This run uses the ASAP7 PDK with modified .lib files. The gates' delay, capacitance and power values were changed, so the results differ from those of the original ASAP7. The other PDK files (.lef, .gds, wire RC) are unchanged.

===== src/rtl/ins_loader_pkg.sv =====
// Shared constants for the serial instruction loader.
// Optional checksum trailer: INS_LOADER_CHECKSUM_EN.
package ins_loader_pkg;

   localparam int INS_WORDS = 256;
   localparam int IDX_W     = 2;

   localparam logic [1:0] S_IDLE = 2'd0;
   localparam logic [1:0] S_LOAD = 2'd1;
   localparam logic [1:0] S_CHK  = 2'd2;
   localparam logic [1:0] S_DONE = 2'd3;

endpackage


===== src/rtl/ins_loader_if.sv =====
// Byte stream in, instruction-memory write port out.
// master = loader side, slave = source / memory side.
interface ins_loader_if #(
   parameter int ADDR_W = 8
);
   logic [7:0]        in_data;
   logic              in_valid;
   logic              in_ready;
   logic              mem_we;
   logic [ADDR_W-1:0] mem_addr;
   logic [31:0]       mem_wdata;

   modport master (
      input  in_data, in_valid,
      output in_ready, mem_we, mem_addr, mem_wdata
   );

   modport slave (
      output in_data, in_valid,
      input  in_ready, mem_we, mem_addr, mem_wdata
   );
endinterface


===== src/rtl/ins_word_pack.sv =====
// Little-endian byte-lane packer: four accepted bytes form one word.
// word_valid fires combinationally with the fourth byte.
module ins_word_pack
   import ins_loader_pkg::*;
(
   input  logic        clk,
   input  logic        rst,
   input  logic        clr,
   input  logic        take,
   input  logic [7:0]  data,
   output logic        word_valid,
   output logic [31:0] word
);

   logic [IDX_W-1:0] idx;
   logic [23:0]      lanes;

   always_ff @(posedge clk or negedge rst) begin
      if (!rst) begin
         idx   <= '0;
         lanes <= '0;
      end else if (clr) begin
         idx   <= '0;
      end else if (take) begin
         idx <= idx + 1'b1;
         case (idx)
            2'd0:    lanes[7:0]   <= data;
            2'd1:    lanes[15:8]  <= data;
            2'd2:    lanes[23:16] <= data;
            default: ;
         endcase
      end
   end

   assign word_valid = take && (idx == 2'd3);
   assign word       = {data, lanes};

endmodule


===== src/rtl/ins_loader.sv =====
// Serial loader filling instruction memory from a byte stream.
// INS_LOADER_CHECKSUM_EN adds a 32-bit sum trailer check.
module ins_loader
   import ins_loader_pkg::*;
#(
   parameter int ADDR_W = 8
) (
   input  logic            clk,
   input  logic            rst,
   input  logic            start,
   input  logic [ADDR_W:0] len,
   ins_loader_if.master    bus,
   output logic            busy,
   output logic            cpu_hold,
   output logic            done,
   output logic            err
);

   localparam logic [ADDR_W:0] MAX_LEN = {1'b1, {ADDR_W{1'b0}}};
   localparam logic [ADDR_W:0] ONE     = {{ADDR_W{1'b0}}, 1'b1};

`ifdef INS_LOADER_CHECKSUM_EN
   localparam logic [1:0] S_AFTER = S_CHK;
`else
   localparam logic [1:0] S_AFTER = S_DONE;
`endif

   logic [1:0]        state;
   logic [ADDR_W:0]   cnt;
   logic [ADDR_W-1:0] addr;
   logic [ADDR_W:0]   len_c;
   logic              take;
   logic              word_valid;
   logic [31:0]       word;

   assign len_c = (len > MAX_LEN) ? MAX_LEN : len;
   assign bus.in_ready = (state == S_LOAD) || (state == S_CHK);
   assign take     = bus.in_valid && bus.in_ready;
   assign busy     = (state != S_IDLE);
   assign cpu_hold = busy;

   ins_word_pack u_pack (
      .clk        (clk),
      .rst        (rst),
      .clr        (state == S_IDLE),
      .take       (take),
      .data       (bus.in_data),
      .word_valid (word_valid),
      .word       (word)
   );

   always_ff @(posedge clk or negedge rst) begin
      if (!rst) begin
         state         <= S_IDLE;
         cnt           <= '0;
         addr          <= '0;
         done          <= 1'b0;
         bus.mem_we    <= 1'b0;
         bus.mem_addr  <= '0;
         bus.mem_wdata <= '0;
      end else begin
         bus.mem_we <= 1'b0;
         case (state)
            S_IDLE: begin
               if (start) begin
                  done  <= 1'b0;
                  cnt   <= len_c;
                  addr  <= '0;
                  state <= (len_c == '0) ? S_DONE : S_LOAD;
               end
            end
            S_LOAD: begin
               if (word_valid) begin
                  bus.mem_we    <= 1'b1;
                  bus.mem_wdata <= word;
                  bus.mem_addr  <= addr;
                  addr          <= addr + 1'b1;
                  cnt           <= cnt - 1'b1;
                  if (cnt == ONE) state <= S_AFTER;
               end
            end
            S_CHK: begin
               if (word_valid) state <= S_DONE;
            end
            default: begin
               done  <= 1'b1;
               state <= S_IDLE;
            end
         endcase
      end
   end

`ifdef INS_LOADER_CHECKSUM_EN
   logic [31:0] sum;
   logic        bad;
   logic        err_q;

   // Mismatch is latched in CHK and published with done.
   always_ff @(posedge clk or negedge rst) begin
      if (!rst) begin
         sum   <= '0;
         bad   <= 1'b0;
         err_q <= 1'b0;
      end else begin
         if (state == S_IDLE && start) begin
            sum   <= '0;
            bad   <= 1'b0;
            err_q <= 1'b0;
         end
         if (state == S_LOAD && word_valid) sum <= sum + word;
         if (state == S_CHK && word_valid)  bad <= (word != sum);
         if (state == S_DONE) err_q <= bad;
      end
   end

   assign err = err_q;
`else
   assign err = 1'b0;
`endif

endmodule

===== src/flat_wrapper.sv =====
// flat-port wrapper written by rule: the top's interface ports become plain ports
module ins_loader_flat import ins_loader_pkg::*;
#(
   parameter int ADDR_W = 8
)
  (clk, rst, start, len, busy, cpu_hold, done, err, bus_in_data, bus_in_valid, bus_in_ready, bus_mem_we, bus_mem_addr, bus_mem_wdata);
  ins_loader_if #(.ADDR_W(ADDR_W)) bus_i ();
  input  logic clk;
  input  logic rst;
  input  logic start;
  input  logic [ADDR_W:0] len;
  output logic busy;
  output logic cpu_hold;
  output logic done;
  output logic err;
  input wire logic [$bits(bus_i.in_data)-1:0] bus_in_data;
  input wire logic [$bits(bus_i.in_valid)-1:0] bus_in_valid;
  output wire logic [$bits(bus_i.in_ready)-1:0] bus_in_ready;
  output wire logic [$bits(bus_i.mem_we)-1:0] bus_mem_we;
  output wire logic [$bits(bus_i.mem_addr)-1:0] bus_mem_addr;
  output wire logic [$bits(bus_i.mem_wdata)-1:0] bus_mem_wdata;
  assign bus_i.in_data = bus_in_data;
  assign bus_i.in_valid = bus_in_valid;
  assign bus_in_ready = bus_i.in_ready;
  assign bus_mem_we = bus_i.mem_we;
  assign bus_mem_addr = bus_i.mem_addr;
  assign bus_mem_wdata = bus_i.mem_wdata;
  ins_loader #(.ADDR_W(ADDR_W)) u_core (.clk(clk), .rst(rst), .start(start), .len(len), .bus(bus_i), .busy(busy), .cpu_hold(cpu_hold), .done(done), .err(err));
endmodule

===== config.mk =====
export PLATFORM = asap7
export DESIGN_NAME = ins_loader_flat
export DESIGN_NICKNAME = d
export VERILOG_FILES = /design/src/rtl/ins_loader_pkg.sv /design/src/rtl/ins_loader_if.sv /design/src/rtl/ins_word_pack.sv /design/src/rtl/ins_loader.sv /design/src/flat_wrapper.sv
export SDC_FILE = /design/constraint.sdc
export NUM_CORES = 1
export LEC_CHECK = 0
export BUFFER_PORTS_ARGS = -buffer_cell BUFx2_ASAP7_75t_R
export CORE_ASPECT_RATIO = 0.9
export CORE_UTILIZATION = 45
export CORNER = TC
export CTS_CLUSTER_SIZE = 14
export DETAILED_ROUTE_END_ITERATION = 6
export PLACE_DENSITY = 0.68
export SETUP_SLACK_MARGIN = 2.0
export SLEW_MARGIN = 5
export SYNTH_ARGS = -nofsm -noshare
export SYNTH_HDL_FRONTEND = slang
export SYNTH_HIERARCHICAL = 1
export SYNTH_MINIMUM_KEEP_SIZE = 0
export SYNTH_SLANG_ARGS = --single-unit
export TC_NLDM_LIB_FILES = /design/modified/asap7sc7p5t_AO_RVT_TT_nldm_211120.lib /design/modified/asap7sc7p5t_INVBUF_RVT_TT_nldm_220122.lib /design/modified/asap7sc7p5t_OA_RVT_TT_nldm_211120.lib /design/modified/asap7sc7p5t_SIMPLE_RVT_TT_nldm_211120.lib /design/modified/asap7sc7p5t_SEQ_RVT_TT_nldm_220123.lib

===== constraint.sdc =====
# times in ps, capacitances in fF
create_clock -name clk -period 720 [get_ports clk]
set_input_delay 72 -clock clk [delete_from_list [all_inputs] [get_ports clk]]
set_output_delay 72 -clock clk [all_outputs]
set_load 2 [all_outputs]

===== asap7_excerpts/config.mk =====
# Excerpt of asap7/config.mk
# A value set with ?= is a default, which the design's own settings replace.
export DONT_USE_CELLS          = *x1p*_ASAP7* *xp*_ASAP7*
export DONT_USE_CELLS          += SDF* ICG*
export IO_PLACER_H             ?= M4
export IO_PLACER_V             ?= M5
export PLACE_DENSITY ?= 0.60
export MIN_ROUTING_LAYER       ?= M2
export MIN_CLK_ROUTING_LAYER   ?= M4
export MAX_ROUTING_LAYER       ?= M7

===== asap7_excerpts/tech.lef =====
# Excerpt of asap7/lef/asap7_tech_1x_201209.lef
LAYER M2
  TYPE ROUTING ;
  DIRECTION HORIZONTAL ;
  WIDTH 0.018 ;
  PITCH 0.045 0.036 ;
END M2
LAYER M3
  TYPE ROUTING ;
  DIRECTION VERTICAL ;
  PITCH 0.036 ;
  WIDTH 0.018 ;
END M3
LAYER M4
  TYPE ROUTING ;
  DIRECTION HORIZONTAL ;
  PITCH 0.048 ;
  WIDTH 0.024 ;
END M4
LAYER M5
  TYPE ROUTING ;
  DIRECTION VERTICAL ;
  PITCH 0.048 ;
  WIDTH 0.024 ;
END M5
LAYER M6
  TYPE ROUTING ;
  DIRECTION HORIZONTAL ;
  PITCH 0.064 ;
  WIDTH 0.032 ;
END M6
LAYER M7
  TYPE ROUTING ;
  DIRECTION VERTICAL ;
  PITCH 0.064 ;
  WIDTH 0.032 ;
  TYPE ROUTING ;
  DIRECTION VERTICAL ;
END M7
# Excerpt of asap7/lef/asap7sc7p5t_28_R_1x_220121a.lef
SITE asap7sc7p5t
  CLASS CORE ;
  SIZE 0.054 BY 0.270 ;
END asap7sc7p5t

===== asap7_excerpts/setRC.tcl =====
# Excerpt of asap7/setRC.tcl
# kohm/um and fF/um, for estimates until the routed wires are extracted.
set_layer_rc -layer M2 -resistance 4.62311E-02 -capacitance 1.84542E-01
set_layer_rc -layer M3 -resistance 3.63251E-02 -capacitance 1.53955E-01
set_layer_rc -layer M4 -resistance 2.03083E-02 -capacitance 1.89434E-01
set_layer_rc -layer M5 -resistance 1.93005E-02 -capacitance 1.71593E-01
set_layer_rc -layer M6 -resistance 1.18619E-02 -capacitance 1.76146E-01
set_layer_rc -layer M7 -resistance 1.25311E-02 -capacitance 1.47030E-01
set_wire_rc -signal -resistance 3.23151E-02 -capacitance 1.73323E-01
set_wire_rc -clock -resistance 5.13971E-02 -capacitance 1.44549E-01

===== asap7_excerpts/modified/cells.lib =====
/* modified .lib (not the original values) */
/* An excerpt, not the whole library; the values are the modified ones that the flow read. Cells:
   for some kinds of gate, the type with the most instances after synthesis of run 1. Some cells of
   the worst setup path after synthesis of run 1 are included. Some of that path's arcs have their
   delay table, with only the index points near the path's slews and loads. Where several tables fit
   an arc's edges, the slowest sets its delay; tables that set no delay on this path are left out.
   Further tables are examples, with their first few index points only. All files have the units and
   conditions of the first. Other cells, attributes and tables are omitted. */
/* /design/modified/asap7sc7p5t_AO_RVT_TT_nldm_211120.lib (modified) */
library (asap7sc7p5t_AO_RVT_TT_nldm_211120) {
  delay_model : table_lookup;
  capacitive_load_unit (1,ff);
  leakage_power_unit : "1pW";
  time_unit : "1ps";
  voltage_unit : "1V";
  nom_voltage : 0.7;
  lu_table_template (delay_template_7x7_x1) {
    variable_1 : input_net_transition;
    variable_2 : total_output_net_capacitance;
  }
  power_lut_template (power_template_7x7_x1) {
    variable_1 : input_transition_time;
    variable_2 : total_output_net_capacitance;
  }
  cell (AO21x1_ASAP7_75t_R) {
    area : 0.08748;
    leakage_power () {
      value : 61.8798;
    }
    pin (Y) {
      direction : output;
      function : "(A1 * A2) + (B)";
      timing () {
        related_pin : "B";
        timing_sense : positive_unate;
        timing_type : combinational;
        when : "(!A1 * A2)";
        cell_rise (delay_template_7x7_x1) {
          index_1 ("20, 40, 80");
          index_2 ("0.72, 1.44");
          values ( \
            "24.5824, 28.7055", \
            "30.0974, 34.2859", \
            "37.5866, 41.8793" \
          );
        }
      }
      internal_power () {
        related_pin : "B";
        when : "(!A1 * !A2)";
        rise_power (power_template_7x7_x1) {
          index_1 ("5, 10");
          index_2 ("0.72, 1.44");
          values ( \
            "0.111179, 0.115639", \
            "0.106603, 0.110811" \
          );
        }
      }
    }
    pin (A1) {
      direction : input;
      capacitance : 0.756194;
    }
    pin (A2) {
      direction : input;
      capacitance : 0.775227;
    }
    pin (B) {
      direction : input;
      capacitance : 0.776202;
    }
  }
}
/* /design/modified/asap7sc7p5t_INVBUF_RVT_TT_nldm_220122.lib (modified) */
library (asap7sc7p5t_INVBUF_RVT_TT_nldm_211120) {
  lu_table_template (delay_template_7x7_x1) {
    variable_1 : input_net_transition;
    variable_2 : total_output_net_capacitance;
  }
  power_lut_template (power_template_7x7_x1) {
    variable_1 : input_transition_time;
    variable_2 : total_output_net_capacitance;
  }
  cell (BUFx2_ASAP7_75t_R) {
    area : 0.0729;
    leakage_power () {
      value : 53.2061;
    }
    pin (Y) {
      direction : output;
      function : "A";
    }
    pin (A) {
      direction : input;
      capacitance : 0.539622;
    }
  }
  cell (BUFx3_ASAP7_75t_R) {
    area : 0.08748;
    pin (Y) {
      direction : output;
      function : "A";
      timing () {
        related_pin : "A";
        timing_sense : positive_unate;
        timing_type : combinational;
        cell_rise (delay_template_7x7_x1) {
          index_1 ("10, 20");
          index_2 ("5.76, 11.52");
          values ( \
            "37.006, 49.3063", \
            "42.0592, 54.2275" \
          );
        }
      }
    }
    pin (A) {
      direction : input;
      capacitance : 0.635886;
    }
  }
  cell (INVx1_ASAP7_75t_R) {
    area : 0.04374;
    leakage_power () {
      value : 35.8112;
    }
    pin (Y) {
      direction : output;
      function : "!A";
      internal_power () {
        related_pin : "A";
        rise_power (power_template_7x7_x1) {
          index_1 ("5, 10");
          index_2 ("0.72, 1.44, 2.88");
          values ( \
            "0.136165, 0.139728, 0.142135", \
            "0.130185, 0.133547, 0.134576" \
          );
        }
      }
    }
    pin (A) {
      direction : input;
      capacitance : 0.830704;
    }
  }
  cell (INVx3_ASAP7_75t_R) {
    area : 0.0729;
    pin (Y) {
      direction : output;
      function : "!A";
      timing () {
        related_pin : "A";
        timing_sense : negative_unate;
        timing_type : combinational;
        cell_rise (delay_template_7x7_x1) {
          index_1 ("20, 40");
          index_2 ("1.44, 2.88, 5.76, 11.52");
          values ( \
            "12.4754, 16.1449, 21.8764, 31.5971", \
            "16.603, 21.8656, 29.7016, 41.3455" \
          );
        }
      }
    }
    pin (A) {
      direction : input;
      capacitance : 2.36759;
    }
  }
}
/* /design/modified/asap7sc7p5t_OA_RVT_TT_nldm_211120.lib (modified) */
library (asap7sc7p5t_OA_RVT_TT_nldm_211120) {
  lu_table_template (delay_template_7x7_x1) {
    variable_1 : input_net_transition;
    variable_2 : total_output_net_capacitance;
  }
  cell (OA21x2_ASAP7_75t_R) {
    area : 0.10206;
    leakage_power () {
      value : 108.471;
    }
    pin (Y) {
      direction : output;
      function : "(A1 * B) + (A2 * B)";
      timing () {
        related_pin : "A1";
        timing_sense : positive_unate;
        timing_type : combinational;
        cell_rise (delay_template_7x7_x1) {
          index_1 ("5, 10");
          index_2 ("1.44, 2.88, 5.76");
          values ( \
            "26.504, 31.138, 39.1811", \
            "28.415, 33.0459, 41.079" \
          );
        }
      }
    }
    pin (A1) {
      direction : input;
      capacitance : 0.549137;
    }
    pin (A2) {
      direction : input;
      capacitance : 0.579042;
    }
    pin (B) {
      direction : input;
      capacitance : 0.566927;
    }
  }
}
/* /design/modified/asap7sc7p5t_SIMPLE_RVT_TT_nldm_211120.lib (modified) */
library (asap7sc7p5t_SIMPLE_RVT_TT_nldm_211120) {
  lu_table_template (delay_template_7x7_x1) {
    variable_1 : input_net_transition;
    variable_2 : total_output_net_capacitance;
  }
  cell (AND2x2_ASAP7_75t_R) {
    area : 0.08748;
    leakage_power () {
      value : 98.8588;
    }
    pin (Y) {
      direction : output;
      function : "(A * B)";
    }
    pin (A) {
      direction : input;
      capacitance : 0.579991;
    }
    pin (B) {
      direction : input;
      capacitance : 0.631586;
    }
  }
  cell (AND3x1_ASAP7_75t_R) {
    area : 0.08748;
    pin (Y) {
      direction : output;
      function : "(A * B * C)";
      timing () {
        related_pin : "C";
        timing_sense : positive_unate;
        timing_type : combinational;
        cell_rise (delay_template_7x7_x1) {
          index_1 ("20, 40");
          index_2 ("2.88, 5.76, 11.52");
          values ( \
            "42.7323, 56.6657, 83.6442", \
            "46.3788, 60.3797, 87.3883" \
          );
        }
      }
    }
    pin (A) {
      direction : input;
      capacitance : 0.707706;
    }
    pin (B) {
      direction : input;
      capacitance : 0.663618;
    }
    pin (C) {
      direction : input;
      capacitance : 0.662748;
    }
  }
  cell (NAND2x1_ASAP7_75t_R) {
    area : 0.08748;
    leakage_power () {
      value : 56.566;
    }
    pin (Y) {
      direction : output;
      function : "(!A) + (!B)";
      timing () {
        related_pin : "A";
        timing_sense : negative_unate;
        timing_type : combinational;
        cell_rise (delay_template_7x7_x1) {
          index_1 ("5, 10, 20");
          index_2 ("0.72, 1.44, 2.88");
          values ( \
            "12.7638, 16.4098, 23.521", \
            "14.8738, 18.6394, 25.7269", \
            "19.3734, 23.068, 30.2434" \
          );
        }
      }
    }
    pin (A) {
      direction : input;
      capacitance : 1.23773;
    }
    pin (B) {
      direction : input;
      capacitance : 1.23791;
    }
  }
  cell (NOR2x1_ASAP7_75t_R) {
    area : 0.08748;
    leakage_power () {
      value : 52.5202;
    }
    pin (Y) {
      direction : output;
      function : "(!A * !B)";
      timing () {
        related_pin : "A";
        timing_sense : negative_unate;
        timing_type : combinational;
        cell_rise (delay_template_7x7_x1) {
          index_1 ("5, 10");
          index_2 ("0.72, 1.44");
          values ( \
            "12.9146, 16.8187", \
            "15.0069, 18.9418" \
          );
        }
      }
    }
    pin (A) {
      direction : input;
      capacitance : 1.36185;
    }
    pin (B) {
      direction : input;
      capacitance : 1.38336;
    }
  }
  cell (OR3x1_ASAP7_75t_R) {
    area : 0.08748;
    pin (Y) {
      direction : output;
      function : "(A) + (B) + (C)";
      timing () {
        related_pin : "C";
        timing_sense : positive_unate;
        timing_type : combinational;
        cell_fall (delay_template_7x7_x1) {
          index_1 ("20, 40");
          index_2 ("0.72, 1.44, 2.88");
          values ( \
            "33.3439, 37.1871, 43.5275", \
            "37.2899, 41.171, 47.5553" \
          );
        }
      }
    }
    pin (A) {
      direction : input;
      capacitance : 0.715726;
    }
    pin (B) {
      direction : input;
      capacitance : 0.669205;
    }
    pin (C) {
      direction : input;
      capacitance : 0.669551;
    }
  }
  cell (OR4x1_ASAP7_75t_R) {
    area : 0.10206;
    leakage_power () {
      value : 56.8492;
    }
    pin (Y) {
      direction : output;
      function : "(A) + (B) + (C) + (D)";
    }
    pin (A) {
      direction : input;
      capacitance : 0.721372;
    }
    pin (B) {
      direction : input;
      capacitance : 0.667745;
    }
    pin (C) {
      direction : input;
      capacitance : 0.66281;
    }
    pin (D) {
      direction : input;
      capacitance : 0.686351;
    }
  }
  cell (TIEHIx1_ASAP7_75t_R) {
    area : 0.04374;
    leakage_power () {
      value : 0.68393;
    }
    pin (H) {
      direction : output;
      function : "1";
    }
  }
  cell (XNOR2x2_ASAP7_75t_R) {
    area : 0.16038;
    leakage_power () {
      value : 106.442;
    }
    pin (Y) {
      direction : output;
      function : "(A * B) + (!A * !B)";
    }
    pin (A) {
      direction : input;
      capacitance : 1.00183;
    }
    pin (B) {
      direction : input;
      capacitance : 0.968558;
    }
  }
  cell (XOR2x2_ASAP7_75t_R) {
    area : 0.16038;
    pin (Y) {
      direction : output;
      function : "(A * !B) + (!A * B)";
      timing () {
        related_pin : "B";
        timing_sense : negative_unate;
        timing_type : combinational;
        when : "A";
        cell_rise (delay_template_7x7_x1) {
          index_1 ("40, 80");
          index_2 ("1.44, 2.88");
          values ( \
            "42.7434, 46.5222", \
            "50.9616, 54.6738" \
          );
        }
      }
    }
    pin (A) {
      direction : input;
      capacitance : 0.948462;
    }
    pin (B) {
      direction : input;
      capacitance : 1.00119;
    }
  }
}
/* /design/modified/asap7sc7p5t_SEQ_RVT_TT_nldm_220123.lib (modified) */
library (asap7sc7p5t_SEQ_RVT_TT_nldm_220123) {
  lu_table_template (delay_template_7x7) {
    variable_1 : input_net_transition;
    variable_2 : total_output_net_capacitance;
  }
  power_lut_template (passive_power_template_7x1) {
    variable_1 : input_transition_time;
  }
  cell (DFFASRHQNx1_ASAP7_75t_R) {
    area : 0.37908;
    leakage_power () {
      value : 164.476;
    }
    pin (QN) {
      direction : output;
      function : "IQN";
      timing () {
        related_pin : "CLK";
        timing_sense : non_unate;
        timing_type : rising_edge;
        cell_fall (delay_template_7x7) {
          index_1 ("5, 10");
          index_2 ("0.72, 1.44");
          values ( \
            "45.5152, 50.5757", \
            "47.0042, 52.0764" \
          );
        }
      }
    }
    pin (CLK) {
      direction : input;
      capacitance : 0.606398;
      internal_power () {
        when : "(!D * !RESETN * !SETN * !QN)";
        rise_power (passive_power_template_7x1) {
          index_1 ("5, 10, 20");
          values ( \
            "0.18691, 0.184876, 0.18146" \
          );
        }
      }
    }
    pin (D) {
      direction : input;
      capacitance : 0.735799;
    }
    pin (RESETN) {
      direction : input;
      capacitance : 0.969125;
    }
    pin (SETN) {
      direction : input;
      capacitance : 1.41408;
    }
    ff (IQN,IQNN) {
      clear : "!SETN";
      clocked_on : "CLK";
      next_state : "!D";
      preset : "!RESETN";
    }
  }
}

Results with the modified .lib:
-- Cells and area after synthesis of run 1, for the excerpt's cell types
- instances and area (library cell ; count ; area (um^2)):
    DFFASRHQNx1 ; 87 ; 32.980
    INVx1 ; 87 ; 3.805
    AO21x1 ; 60 ; 5.249
    AND2x2 ; 37 ; 3.237
    BUFx2 ; 27 ; 1.968
    OA21x2 ; 13 ; 1.327
    NAND2x1 ; 13 ; 1.137
    BUFx3 ; 10 ; 0.875
    OR4x1 ; 9 ; 0.919
    AND3x1 ; 7 ; 0.612
    NOR2x1 ; 6 ; 0.525
    OR3x1 ; 5 ; 0.437
    XNOR2x2 ; 2 ; 0.321
    TIEHIx1 ; 2 ; 0.087
    XOR2x2 ; 1 ; 0.160
    INVx3 ; 1 ; 0.073
    types not in the excerpt (24) ; 87 ; 11.416
    all cells ; 454 ; 65.129

-- Worst setup path after synthesis of run 1, arc by arc
No wires, ideal clock.
- path type: reg-to-reg
- launch clock arrival: 0.0 ps
- arc by arc (library cell ; arc ; edges ; input slew (ps) ; fanout ; load (fF) ; cell delay (ps)):
    DFFASRHQNx1 ; CLK->QN ; rise->fall ; 0.0 ; 1 ; 1.21 ; 47.5
    BUFx6f ; A->Y ; fall->fall ; 22.4 ; 6 ; 7.12 ; 39.1
    BUFx2 ; A->Y ; fall->fall ; 20.3 ; 10 ; 8.75 ; 58.0
    XOR2x2 ; B->Y ; fall->rise ; 52.2 ; 2 ; 2.63 ; 48.4
    AND2x2 ; B->Y ; rise->rise ; 18.3 ; 1 ; 0.64 ; 25.5
    BUFx3 ; A->Y ; rise->rise ; 10.0 ; 9 ; 6.15 ; 37.9
    AND3x1 ; C->Y ; rise->rise ; 34.5 ; 4 ; 4.66 ; 54.0
    INVx1 ; A->Y ; rise->fall ; 54.4 ; 2 ; 1.72 ; 27.5
    OR3x1 ; C->Y ; fall->fall ; 30.6 ; 1 ; 1.21 ; 38.1
    BUFx6f ; A->Y ; fall->fall ; 17.0 ; 9 ; 7.82 ; 37.1
    INVx3 ; A->Y ; fall->rise ; 21.3 ; 5 ; 3.47 ; 17.7
    BUFx6f ; A->Y ; rise->rise ; 20.1 ; 10 ; 6.61 ; 35.5
    AND5x1 ; D->Y ; rise->rise ; 22.1 ; 1 ; 0.77 ; 50.7
    AO21x1 ; B->Y ; rise->rise ; 21.3 ; 1 ; 0.74 ; 25.0
- data arrival time: 541.9 ps
- data required time: 699.1 ps
- path slack: 157.2 ps

Results with the modified .lib:
==> results of run 1 <==
## cells in the final DEF (no fill, tap or decap), types with 7 or more instances in the layout
master        n
AND5x1       28
AND2x2       37
OA21x2       13
NAND2x1      13
DFFASRHQNx1  87
AND3x1        7
BUFx4         9
OR4x1         9
AO21x2        8
BUFx2        65
TIEHIx1      87
AO21x1       60
INVx1        87
## layer usage
layer	wire length (um)	vias to the layer above
M6	0	0
M2	471	2381
M4	110	53
M3	553	253
M5	51	0
M1	-	1634
M7	0	-
## timing repair
item                                   4_1_cts  5_1_grt
setup buffers                                0        0
endpoints found under the hold margin        0        1
resized for setup                            0        0
hold buffers                                 0        1
## power breakdown
group          switching [mW]  internal, mW  total (mW)
Combinational           0.155         0.123       0.278
Sequential             0.0536         0.158       0.212
Clock                  0.0538        0.0308      0.0845
## metrics by stage
step	setup WS [ps]	utilization, %	cells
after floorplan	157	-	539
after global placement	129	51.2	642
after detailed placement	119	51.2	642
after CTS	114	52.3	654
after global routing	95.0	52.4	655
final	109	52.4	655
## state kept, by name (all words and copies together) (netlist names)
| name | count |
|---|---|
| u_core/done | 1 |
| u_core/u_pack/lanes | 24 |
| u_core/u_pack/idx | 2 |
| u_core/bus.mem_we | 1 |
| u_core/bus.mem_wdata | 32 |
| u_core/addr | 8 |
| u_core/bus.mem_addr | 8 |
| u_core/cnt | 9 |
| u_core/state | 2 |
## how the worst max path moves through the flow
stage	startpoint	endpoint	cells past startpoint
finish	u_core/state[0]	u_core/addr[3]	8
global route	u_core/state[0]	u_core/addr[3]	8
CTS	u_core/state[0]	u_core/addr[3]	8
detailed placement	u_core/state[0]	u_core/addr[3]	8
global placement	u_core/state[0]	u_core/addr[6]	8
floorplan	u_core/state[0]	u_core/addr[2]	13
## logic make-up after synthesis
| kind of cell | Yosys count | synth area share (%) |
|---|---|---|
| buffers and inverters | 137 | 13.3 |
| xor gates and xnor gates | 3 | 0.739 |
| other | 3 | 0.201 |
| DFF | 87 | 50.6 |
| AOI/OAI and AO/OA | 104 | 16.5 |
| and+or+nand+nor | 120 | 18.6 |
## worst register-to-register path, stage delays in order (launching register included)
cell and delay, ps:
DFFASRHQNx1 113, XOR2x2 57, AND2x2 69, AND3x1 68, INVx1 31, OR3x1 48, INVx3 95, AND5x1 86
AO21x1 28
## area by class of cell
cell class	instances	area [um2]
fillers	740	66.6
flip-flops and latches	87	33.0
multi-input cells	227	23.4
repair buffers	69	5.12
inverters	90	4.04
tie cells	88	3.85
well taps	82	2.39
clock buffers	11	1.50
clock inverters	1	0.0583
==> flow_summary_export.csv, run 1 <==
group,metric,value,unit
floorplan,die_h,13.4,um
setup_path,worstPathCellList,"XOR2x2 -> AND2x2 -> AND3x1 -> INVx1 -> OR3x1 -> INVx3 -> AND5x1 -> AO21x1",
timing,post-route-min-period,611,ps
drt,drc,0,
cts,numCtsBuffers,9,
setup_path,crit_fanout,59,
place,hpwl,835,um
floorplan,rows,41,
floorplan,ioPinCount,67,
timing,hold_viol,0,
global_routing,grt_use_m3,13.9,%
global_routing,grt_pass1_wl,1910,um
drt,vias,4321,
timing,finClkSkew,7.35,ps
place,globalplace.congestion,0.534,
synthesis,yosysWarnings,34,
setup_path,max_stage_delay,113,ps
global_routing,m4_usage,2.61,%
timing,finalSetupTns,0,ps
drt,dr.first_iter.drc_count,117,
power_and_ir_drop,irDropWorstVdd,2.30,mV
synthesis,ys_seq_area_share,50.6,%
timing,slew_violations,0,
synthesis,synthFlopType,"DFFASRHQNx1",
floorplan,die_area,197,um2
cells_and_area,diodes,0,
synthesis,synth_cells,454,
setup_path,slowest_stage,"DFFASRHQNx1",
global_routing,grt_max_degree,70,
synthesis,async_reset_ff_share,100,%
cts,cts_max_level,3,
cells_and_area,final_cell_area,73.3,um2
synthesis,synth_top_cells_by_area,"DFFASRHQNx1 51%, AO21x1 8.1%, INVx1 5.8%, AND5x1 5.0%, AND2x2 5.0%",
drt,wire_per_inst,1.81,um
timing,worst_slew_pin_slew,316,ps
floorplan,core_region_area,140,um2
synthesis,synthTopCellsByCount,"87 x DFFASRHQNx1, 87 x INVx1, 60 x AO21x1, 37 x AND2x2, 28 x AND5x1",
power_and_ir_drop,powerDensity,7840,nW/um2
setup_path,rr_endpoint,"u_core/addr[3]",
floorplan,initial_core_util,46.6,%
timing,max_slew_margin,1.38,%
global_routing,grt_use_m2,18.1,%
place,placed_area,71.7,um2
cts,clkTransAtPathRegs,43,ps
setup_path,r2r-start,"u_core/state[0]",
timing,finalSetupViolCount,0,
setup_path,reg2reg_depth,8,
setup_path,startpoint_type,"flop",
cts,clk_path_buf_depth,2,
synthesis,synth_area,65.1,um2
drt,routed_via_density,6.60,
global_routing,top_usage_layer,"M2",
timing,hold_ws,3.41,ps
job,maxCapViolations,0,
synthesis,synth_top_cell_by_area,"DFFASRHQNx1",
run_status,run_status,"finished, final reports clean",
cells_and_area,syn2layout_area_growth,12.5,%
floorplan,die_x,14.7,um
synthesis,synth.distinct_cells,40,
drt,first_pass_iters,4,
timing,rsz0062_at_grt,"no",
cts,clkSinkCount,87,
global_routing,gr-total-overflow,0,
cts,clock_latency,109,ps
synthesis,synth_top_area_share,50.6,%
cts,tritoncts,"built",
setup_path,cp.required,810,ps
drt,routed_wl,1190,um
cells_and_area,drive_above_1_share,27.2,%
synthesis,ys_ff_latch,87,
hold_path,hold_path.class,"in -> async",
setup_path,cp_num_buf_inv,2,
global_routing,grt_pass1_vias,3946,
timing,max_freq,1640,MHz
setup_path,rrSetupSlack,109,ps
setup_path,crit_arrival,701,ps
place,port_buffers,65,
setup_path,endpoint_kind,"flop",
global_routing,track_usage,7.59,%
drt,ant_nets,0,
power_and_ir_drop,power_leakage,26.4,nW
power_and_ir_drop,finalPower,0.574,mW
setup_path,critPathKind,"reg -> reg",
timing,period_share,84.8,%
synthesis,avgSynthCellArea,0.143,um2
cells_and_area,layout.nets,593,
cts,cts-root-buf,"BUFx4",
setup_path,path_delay_family,"simple AND/OR/NAND/NOR gates",
(Power assumes the default switching activity.)
==> inputs of run 2 (changes only) <==
- PLACE_DENSITY: 0.68 -> 0.71
- clock period: 720 -> 500 ps (I/O delays scaled with it)
Results with the modified .lib:
==> run 2 against run 1 <==
Effect of this change: largest cell class unchanged; sequential power increased by 38%; clock power increased by 57%; setup slack got worse by 72 ps; critical path type unchanged; largest power group unchanged.
==> flow_summary_export.csv, run 2 (synthesis gave the netlist of run 1 again) <==
group,metric,value,unit
run_status,run_status,"finished, final reports clean",
power_and_ir_drop,irDropWorstVdd,3.29,mV
timing,finClkSkew,8.35,ps
drt,wire_per_inst,1.76,um
cells_and_area,final_cell_area,74.6,um2
timing,slew_violations,0,
global_routing,gr-total-overflow,0,
cells_and_area,post-route-util,53.3,%
place,hpwl,813,um
power_and_ir_drop,powerDensity,11300,nW/um2
setup_path,endpoint_kind,"flop",
timing,finalSetupTns,0,ps
floorplan,rows,41,
floorplan,initial_core_util,46.6,%
drt,wl_m3,532,um
timing,finalSetupViolCount,0,
setup_path,cp_num_buf_inv,2,
cts,numCtsBuffers,9,
floorplan,ioPinCount,67,
job,maxCapViolations,0,
cts,tritoncts,"built",
place,dpl_worst_slack,49.0,ps
timing,layout_setup_ws,36.8,ps
drt,vias,4404,
cts,clkSinkCount,87,
timing,hold_viol,0,
cells_and_area,largest_reg_flops,32,
power_and_ir_drop,power_leakage,27.2,nW
cells_and_area,regMostFlops,"u_core/bus.mem_wdata",
timing,max_slew_margin,25.0,%
cts,clock_latency,108,ps
cts,postCtsSetupBuffers,0,
cells_and_area,syn2layout_area_growth,14.6,%
global_routing,grt_max_degree,60,
cells_and_area,drive_above_1_share,29.2,%
place,port_buffers,65,
drt,drc,0,
cells_and_area,reg_top3,"u_core/bus.mem_wdata (32), u_core/u_pack/lanes (24), u_core/cnt (9)",
global_routing,track_usage,7.44,%
cts,cts_resized,0,
power_and_ir_drop,clockPowerShare,15.7,%
timing,max_freq,2160,MHz
drt,dr.first_iter.drc_count,131,
setup_path,cp.required,589,ps
drt,ant_nets,0,
global_routing,grt_pass1_wl,1900,um
setup_path,worstPathCellList,"XOR2x2 -> AND2x2 -> AND3x4 -> INVx2 -> OR3x1 -> INVx4 -> AND5x1 -> AO21x1",
setup_path,path_delay_family,"simple AND/OR/NAND/NOR gates",
timing,hold_ws,6.29,ps
timing,worst_slew_pin_slew,240,ps
setup_path,crit_fanout,59,
cts,clkTransAtPathRegs,47,ps
place,globalplace.congestion,0.560,
drt,routed_via_density,6.59,
hold_path,hold_path.class,"in -> reg",
power_and_ir_drop,sw_frac_of_total,45.5,%
floorplan,die_area,197,um2
power_and_ir_drop,power.switching,0.384,mW
drt,first_pass_iters,4,
floorplan,die_x,14.7,um
setup_path,slowest_stage,"DFFASRHQNx1",
drt,dr_wl_m4,130,um
cts,clk_path_buf_depth,2,
cts,ctsHoldBuffers,5,
floorplan,die_h,13.4,um
power_and_ir_drop,intPower,0.460,mW
setup_path,critPathKind,"reg -> reg",
cts,cts-root-buf,"BUFx4",
timing,post-route-min-period,463,ps
drt,wl_m2,464,um
setup_path,crit_arrival,552,ps
cells_and_area,layout.nets,603,
timing,period_share,92.6,%
drt,routed_wl,1170,um
floorplan,core_region_area,140,um2
cts,cts_max_level,3,
setup_path,startpoint_type,"flop",
power_and_ir_drop,p_seq_share,34.7,%
power_and_ir_drop,p_comb_share,49.6,%
cells_and_area,layout_common_cells,"87 x DFFASRHQNx1, 87 x TIEHIx1, 86 x INVx1, 71 x BUFx2, 60 x AO21x1",
timing,rsz0062_at_grt,"no",
cells_and_area,diodes,0,
setup_path,max_stage_delay,79,ps
place,placed_area,72.2,um2
global_routing,grt_pass1_vias,3943,
-- run 2: cell count changes in the layout (fill, tap and decap cells not counted), sizes merged --
cell	change
BUF	+12
INV	+1
-- run 2: worst register-to-register path, delay by kind of cell, from the launching register on --
family	cells	stage delay, ps
flip-flops	1	79
AND/OR/NAND/NOR	4	206
XOR/XNOR	1	43
buffers and inverters	2	92
AO/OA/AOI/OAI	1	27
-- run 2: area by class of cell --
class                           instances  area, um2
Tie cell                               88       3.85
Sequential cell                        87       33.0
Timing Repair Buffer                   79       5.96
Clock inverter                          2      0.146
Tap cell                               82       2.39
Fill cell                             744       65.3
Clock buffer                           13       1.74
Inverter                               90       4.07
Multi-Input combinational cell        227       23.5
-- run 2: per-stage QoR --
stage	std cells	power [mW]
floorplan	539	0.658
global placement	646	0.711
detailed placement	646	0.716
CTS	666	0.847
global route	668	0.880
finish	668	0.844
-- run 2: power by group through the flow --
| stage | Combinational [mW] | Sequential, mW | Clock, mW |
|---|---|---|---|
| after floorplan | 0.382 | 0.276 | 0 |
| after global placement | 0.414 | 0.297 | 0 |
| after detailed placement | 0.418 | 0.298 | 0 |
| after CTS | 0.420 | 0.293 | 0.134 |
| after global routing | 0.441 | 0.298 | 0.141 |
| final | 0.419 | 0.293 | 0.133 |
-- run 2: worst paths after layout --
| check | startpoint | end | slack, ps | cells after the start |
|---|---|---|---|---|
| worst min-delay path | len[7] | u_core/cnt[7] | 6 | 3 |
| worst min register to register | u_core/bus.mem_addr[0] | u_core/bus.mem_addr[0] | 61 | 1 |
| worst max register to register | u_core/state[1] | u_core/addr[6] | 37 | 8 |
| min in group asynchronous | rst | u_core/cnt[6] | 13 | 2 |
| max in group asynchronous | rst | u_core/bus.mem_wdata[26] | 329 | 3 |
| worst max-delay path | u_core/state[1] | u_core/addr[6] | 37 | 8 |
-- run 2: metal layers --
layer | track usage [%] | share of wire [%] | vias up
M7 | 0 | 0 | -
M6 | 0 | 0 | 0
M5 | 2.85 | 3.8 | 0
M4 | 2.12 | 11 | 50
M3 | 13.1 | 45 | 308
M2 | 18.9 | 40 | 2389
M1 | - | - | 1657
